## config.mk

```make
export PLATFORM = ihp-sg13g2
export DESIGN_NAME = estagio_id_ex
export DESIGN_NICKNAME = d
export VERILOG_FILES = /design/src/rtl/pkg_mips.sv /design/src/rtl/banco_registradores.sv /design/src/rtl/estagio_id_ex.sv
export SDC_FILE = /design/constraint.sdc
export NUM_CORES = 2
export LEC_CHECK = 0
export BUFFER_PORTS_ARGS = -buffer_cell sg13g2_buf_2
export CAP_MARGIN = 5
export CORE_ASPECT_RATIO = 1.4
export CORE_MARGIN = 24
export CORE_UTILIZATION = 40
export DETAILED_ROUTE_END_ITERATION = 7
export HOLD_SLACK_MARGIN = 0.15
export SLEW_MARGIN = 20
export SYNTH_ARGS = -nofsm -noshare
export SYNTH_HDL_FRONTEND = slang
export SYNTH_SLANG_ARGS = --single-unit
```

## constraint.sdc

```tcl
create_clock -name clk -period 2.6 [get_ports clk]
set_input_delay 0.13 -clock clk [delete_from_list [all_inputs] [get_ports clk]]
set_output_delay 0.13 -clock clk [all_outputs]
set_load 0.01 [all_outputs]
```

## src/rtl/pkg_mips.sv

```systemverilog
// Shared MIPS datapath types and constants used by the operand stage and ula32.
package pkg_mips;

    localparam int W    = 32;
    localparam int NREG = 32;

    typedef logic [2:0] ula_op_t;
    typedef logic [4:0] reg_idx_t;

    localparam ula_op_t ULA_OP_BUBBLE  = 3'b000;
    localparam logic    ADDSUB_BUBBLE  = 1'b0;
    localparam reg_idx_t REG_ZERO      = 5'd0;

    // True when a producer stage is writing the register being read.
    function automatic logic fwd_hit(input logic we, input reg_idx_t rd, input reg_idx_t idx);
        return we & (rd == idx);
    endfunction

endpackage

```

## src/rtl/banco_registradores.sv

```systemverilog
// NREG x W register file: one write port, two combinational read ports, r0 hardwired to zero.
module banco_registradores #(
    parameter int W    = 32,
    parameter int NREG = 32
) (
    input  logic         clk,
    input  logic         reset,
    input  logic         i_we,
    input  logic [4:0]   i_wa,
    input  logic [W-1:0] i_wd,
    input  logic [4:0]   i_ra1,
    input  logic [4:0]   i_ra2,
    output logic [W-1:0] o_rd1,
    output logic [W-1:0] o_rd2
);
    import pkg_mips::*;

    logic [W-1:0] r_regs [NREG];

    // Storage update: clear on reset, r0 writes dropped.
    always_ff @(posedge clk) begin
        if (reset) begin
            for (int i = 0; i < NREG; i++) begin
                r_regs[i] <= {W{1'b0}};
            end
        end else if (i_we && (i_wa != REG_ZERO)) begin
            r_regs[i_wa] <= i_wd;
        end
    end

    // Read ports; r0 forced to zero regardless of storage contents.
    always_comb begin
        o_rd1 = {W{1'b0}};
        o_rd2 = {W{1'b0}};
        if (i_ra1 != REG_ZERO) begin
            o_rd1 = r_regs[i_ra1];
        end else begin
            o_rd1 = {W{1'b0}};
        end
        if (i_ra2 != REG_ZERO) begin
            o_rd2 = r_regs[i_ra2];
        end else begin
            o_rd2 = {W{1'b0}};
        end
    end

endmodule

```

## src/rtl/estagio_id_ex.sv

```systemverilog
// ID/EX operand stage: register file, operand forwarding and the ID/EX pipeline register.
// Define FORWARD_EN to enable EX/MEM forwarding; otherwise only WB write-through is used.
module estagio_id_ex #(
    parameter int W    = pkg_mips::W,
    parameter int NREG = pkg_mips::NREG
) (
    input  logic         clk,
    input  logic         reset,
    input  logic         stall,
    input  logic         flush,
    input  logic         validIn,
    input  logic [4:0]   rs,
    input  logic [4:0]   rt,
    input  logic [15:0]  imm,
    input  logic         useImm,
    input  logic [2:0]   ULAcontroleIn,
    input  logic         addSubIn,
    input  logic         weMEM,
    input  logic [4:0]   rdMEM,
    input  logic [W-1:0] dadoMEM,
    input  logic         weWB,
    input  logic [4:0]   rdWB,
    input  logic [W-1:0] dadoWB,
    output logic [W-1:0] SrcA,
    output logic [W-1:0] SrcB,
    output logic [W-1:0] rtDado,
    output logic [2:0]   ULAcontrole,
    output logic         addSub,
    output logic         validEX
);
    import pkg_mips::*;

    logic [W-1:0] w_rf_a;
    logic [W-1:0] w_rf_b;
    logic [W-1:0] w_a_res;
    logic [W-1:0] w_b_res;
    logic [W-1:0] w_imm_ext;
    logic [W-1:0] w_srcb;

    logic [W-1:0] r_srca;
    logic [W-1:0] r_srcb;
    logic [W-1:0] r_rtdado;
    ula_op_t      r_op;
    logic         r_addsub;
    logic         r_valid;

    banco_registradores #(.W(W), .NREG(NREG)) u_banco (
        .clk   (clk),
        .reset (reset),
        .i_we  (weWB),
        .i_wa  (rdWB),
        .i_wd  (dadoWB),
        .i_ra1 (rs),
        .i_ra2 (rt),
        .o_rd1 (w_rf_a),
        .o_rd2 (w_rf_b)
    );

`ifndef FORWARD_EN
    logic w_unused_fwd;
    assign w_unused_fwd = &{1'b0, weMEM, rdMEM, dadoMEM};
`endif

    // Operand A resolution: zero, then youngest producer, then register file.
    always_comb begin
        w_a_res = w_rf_a;
        if (rs == REG_ZERO) begin
            w_a_res = {W{1'b0}};
`ifdef FORWARD_EN
        end else if (fwd_hit(weMEM, rdMEM, rs)) begin
            w_a_res = dadoMEM;
`endif
        end else if (fwd_hit(weWB, rdWB, rs)) begin
            w_a_res = dadoWB;
        end else begin
            w_a_res = w_rf_a;
        end
    end

    // Operand rt resolution, same ordering as operand A.
    always_comb begin
        w_b_res = w_rf_b;
        if (rt == REG_ZERO) begin
            w_b_res = {W{1'b0}};
`ifdef FORWARD_EN
        end else if (fwd_hit(weMEM, rdMEM, rt)) begin
            w_b_res = dadoMEM;
`endif
        end else if (fwd_hit(weWB, rdWB, rt)) begin
            w_b_res = dadoWB;
        end else begin
            w_b_res = w_rf_b;
        end
    end

    assign w_imm_ext = {{(W-16){imm[15]}}, imm};
    assign w_srcb    = useImm ? w_imm_ext : w_b_res;

    // ID/EX register: reset > flush > stall > load.
    always_ff @(posedge clk) begin
        if (reset || flush) begin
            r_srca   <= {W{1'b0}};
            r_srcb   <= {W{1'b0}};
            r_rtdado <= {W{1'b0}};
            r_op     <= ULA_OP_BUBBLE;
            r_addsub <= ADDSUB_BUBBLE;
            r_valid  <= 1'b0;
        end else if (!stall) begin
            r_srca   <= w_a_res;
            r_srcb   <= w_srcb;
            r_rtdado <= w_b_res;
            r_op     <= ULAcontroleIn;
            r_addsub <= addSubIn;
            r_valid  <= validIn;
        end
    end

    assign SrcA        = r_srca;
    assign SrcB        = r_srcb;
    assign rtDado      = r_rtdado;
    assign ULAcontrole = r_op;
    assign addSub      = r_addsub;
    assign validEX     = r_valid;

endmodule

```

==> results.py <==
metrics = {
    "global_routing": {
        "antenna_found_initial": 5,
        "grt_pass1_wl_um": 470000,
        "grt_max_degree": 17,
        "gr-total-overflow": 0,
        "grt_pass1_vias": 54200,
        "grt.total_usage_pct": 11.8,
    },
    "final_layout": {
        "area_growth_pct": 15.2,
        "final_cells": 8649,
        "drive_gt1_share_pct": 7.19,
        "final_cell_mix": "o21ai_1, nand2_1, nand2b_1",
        "layout_commonest_cell": "o21ai_1",
        "final_nets": 8749,
        "nFillCells": 17100,
    },
    "setup_path": {
        "worst_setup_path_end_kind": "flop",
        "slowest_stage": "dlygate4sd3_1",
        "cp-startpoint": "rt[3]",
        "cp_max_fo": 8,
        "cp_common_cell": "dlygate4sd3_1",
        "critPathMaxStageDelay_ps": 410,
        "cp_top_family": "buffers and inverters",
        "path_class": "in2reg",
        "cp-start-kind": "input port",
        "worst-r2r-cell-count": 8,
        "crit_required_ps": 2930,
        "r2r_end": "SrcB[3]",
        "critPathArrivalTime_ps": 2990,
        "cp_num_buf_inv": 6,
        "rrSetupSlack_ps": 240,
        "path_cells": "dlygate4sd3_1, buf_2, buf_4, buf_1, nor2b_2, and2_1, a221oi_1, nand4_1, a221oi_1, dlygate4sd3_1, nor3_1, dlygate4sd3_1",
        "r2r_start": "u_banco.r_regs[19][3]",
    },
    "sta": {
        "max_slew_margin_pct": 65.4,
        "min_period_ps": 2670,
        "rsz0062_at_grt": "false",
        "final-hold-violation-count": 0,
        "finalSetupTns_ps": -101,
        "setup_slack_ps": -65.5,
        "drv_fanout": 2,
        "fmax_ghz": 0.375,
        "clock_skew_ps": 26.1,
        "post-route-period-util_pct": 103,
        "setup_violations": 2,
        "final_max_slew_viol_count": 0,
        "worstMarginPinSlew_ps": 866,
    },
    "pwr": {
        "p_switching_mw": 7.37,
        "p_leak_nw": 10700,
        "ir_worst_vdd_uv": 17400,
        "fin_total_pwr_mw": 42.7,
        "swShare_pct": 17.2,
        "p_comb_share_pct": 7.3,
        "powerDensity_nw_per_um2": 309,
        "power.internal_mw": 35.4,
        "p_clk_share_pct": 38.8,
        "power_frac_seq_pct": 54.0,
    },
    "yosys": {
        "synth-seq-cells": 1093,
        "yosys-mux-area-fraction_pct": 15.1,
        "synth_compound_area_share_pct": 12.5,
        "synth_ff_type": "dfrbpq_1",
        "ys_warn_count": 1,
        "syn_inst": 6720,
        "synth.avg_cell_area_um2": 17.8,
        "synth-xor-area-share_pct": 0.121,
        "synth_comb_area_leader": "simple AND/OR/NAND/NOR gates",
        "ys_types": 37,
        "synth-seq-area-share_pct": 44.7,
        "yosys.area_share.simple_pct": 18.4,
        "synth_area_um2": 120000,
    },
    "outcome": {
        "violations": "fanout limit, setup timing",
        "status": "complete, but fails checks",
    },
    "floorplan": {
        "num_io_pins": 213,
        "fp-row-count": 170,
        "tap_cells": 0,
        "die_h_um": 696,
        "coreArea_um2": 297000,
        "die-area_um2": 355000,
        "fp.dieW_um": 511,
        "start_util_pct": 40.4,
    },
    "place": {
        "pre_cts_ws_ps": -122,
        "routabilityCongestion": 0.552,
        "port_buffers": 174,
        "place_hpwl_um": 264000,
        "placed_cells": 8342,
    },
    "min_path": {
        "whs_endpoint": "rtDado[4]",
        "whs_path_depth": 2,
        "hold_path_class": "reg2reg",
        "worst_hold_startpoint": "rtDado[4]",
    },
    "clock_tree": {
        "cts_tree": "done",
        "cts_buffers": 186,
        "cts_max_path_buffers": 4,
        "clockRootBuffer": "buf_16",
        "worstSkewPairLatency_ps": 440,
        "clk_pin_slew_ps": 30,
        "clock_sinks": 1093,
        "cts-htree-levels": 5,
    },
    "job": {
        "cap_violations": 0,
    },
    "route": {
        "metal2_length_um": 165000,
        "wire_per_inst_um": 39.0,
        "wl_metal3_um": 141000,
        "dr_total_vias": 57900,
        "wl_um": 337000,
        "ant_nets": 0,
        "firstDrtPassIters": 5,
        "drt_iter0_markers": 4970,
        "remaining_drc_errors": 0,
        "wl_metal4_um": 30400,
        "via_per_inst": 6.69,
    },
}
## worst min-delay path: cells and delay by family, from the launching register on
kind	cells	cell delay, ps
flip-flops	1	170
AND/OR/NAND/NOR	2	70
## repair_timing
item / 4_1_cts / 5_1_grt
setup buffers: 0 / 1
hold buffers: 105 / 1
endpoints found under the hold margin: 650 / 1
setup endpoints to repair: 0 / 1
resized for setup: 0 / 0
## worst max-delay path by stage
| stage | endpoint | depth (start not counted) | slack [ps] |
|---|---|---|---|
| floorplan | SrcB[12] | 9 | 1340 |
| global placement | rtDado[14] | 12 | -150 |
| detailed placement | rtDado[14] | 12 | -120 |
| CTS | SrcB[10] | 13 | 140 |
| global route | SrcB[11] | 12 | 80 |
| finish | SrcB[11] | 12 | -70 |
## layout make-up
class	count	area (um^2)	share of cell area, %
Clock buffer	196	8870	6.42
Sequential cell	1093	53500	38.8
Timing Repair Buffer	1397	12400	8.95
Multi-Input combinational cell	4851	55300	40.1
Inverter	15	83.5	0.0604
Tie cell	1093	7930	5.74
Antenna cell	4	21.8	0.0158
## layer usage
layer / vias to the layer above / global-route usage (%) / share of wire, %
Metal1: 27300 / - / -
Metal2: 27700 / 29.1 / 49
Metal3: 2895 / 17.8 / 42
Metal4: 61 / 1.59 / 9.0
Metal5: - / 0.0152 / 0.16
## stage by stage
stage / cell area [um^2] / util [%] / hold slack [ps]
after floorplan: 128000 / - / 245
after global placement: 128000 / 42.9 / 273
after detailed placement: 128000 / 42.9 / 275
after CTS: 138000 / 46.5 / 167
after global routing: 138000 / 46.5 / 160
final: 138000 / 46.5 / 283
## state kept, by name, summed over array words and instances, names as in the netlist
signal and flops:
rtDado 32, SrcA 32, validEX 1, u_banco.r_regs 992
SrcB 32, addSub 1, ULAcontrole 3
## cells in the mapped netlist, types with 96 or more instances
cell      instances  area, um^2
a21oi_1          96         871
a22oi_1         149        1620
buf_1           286        2080
buf_4           164        2380
buf_8           228        5380
dfrbpq_1       1093       53500
mux2_1          255        4630
mux4_1          354       13500
nand2_1        1136        8240
nand2b_1       1122       10200
nor2_1          138        1000
o21ai_1        1232       11200
## power groups by stage
stage | combinational [mW] | clock [mW] | sequential (mW)
3_3_place_gp | 2.90 | 0 | 23.2
5_1_grt | 3.27 | 17.1 | 23.1
6_report | 3.10 | 16.6 | 23.1
4_1_cts | 3.02 | 16.5 | 23.1
2_1_floorplan | 2.17 | 0 | 23.2
3_5_place_dp | 2.92 | 0 | 23.2
## logic make-up after synthesis
group,Yosys count
flops,1093
xor+xnor,10
buf+inv,775
simple gates,2660
compound gates,1572
other cells,1
mux,609
Power figures use the tool's default switching activity.
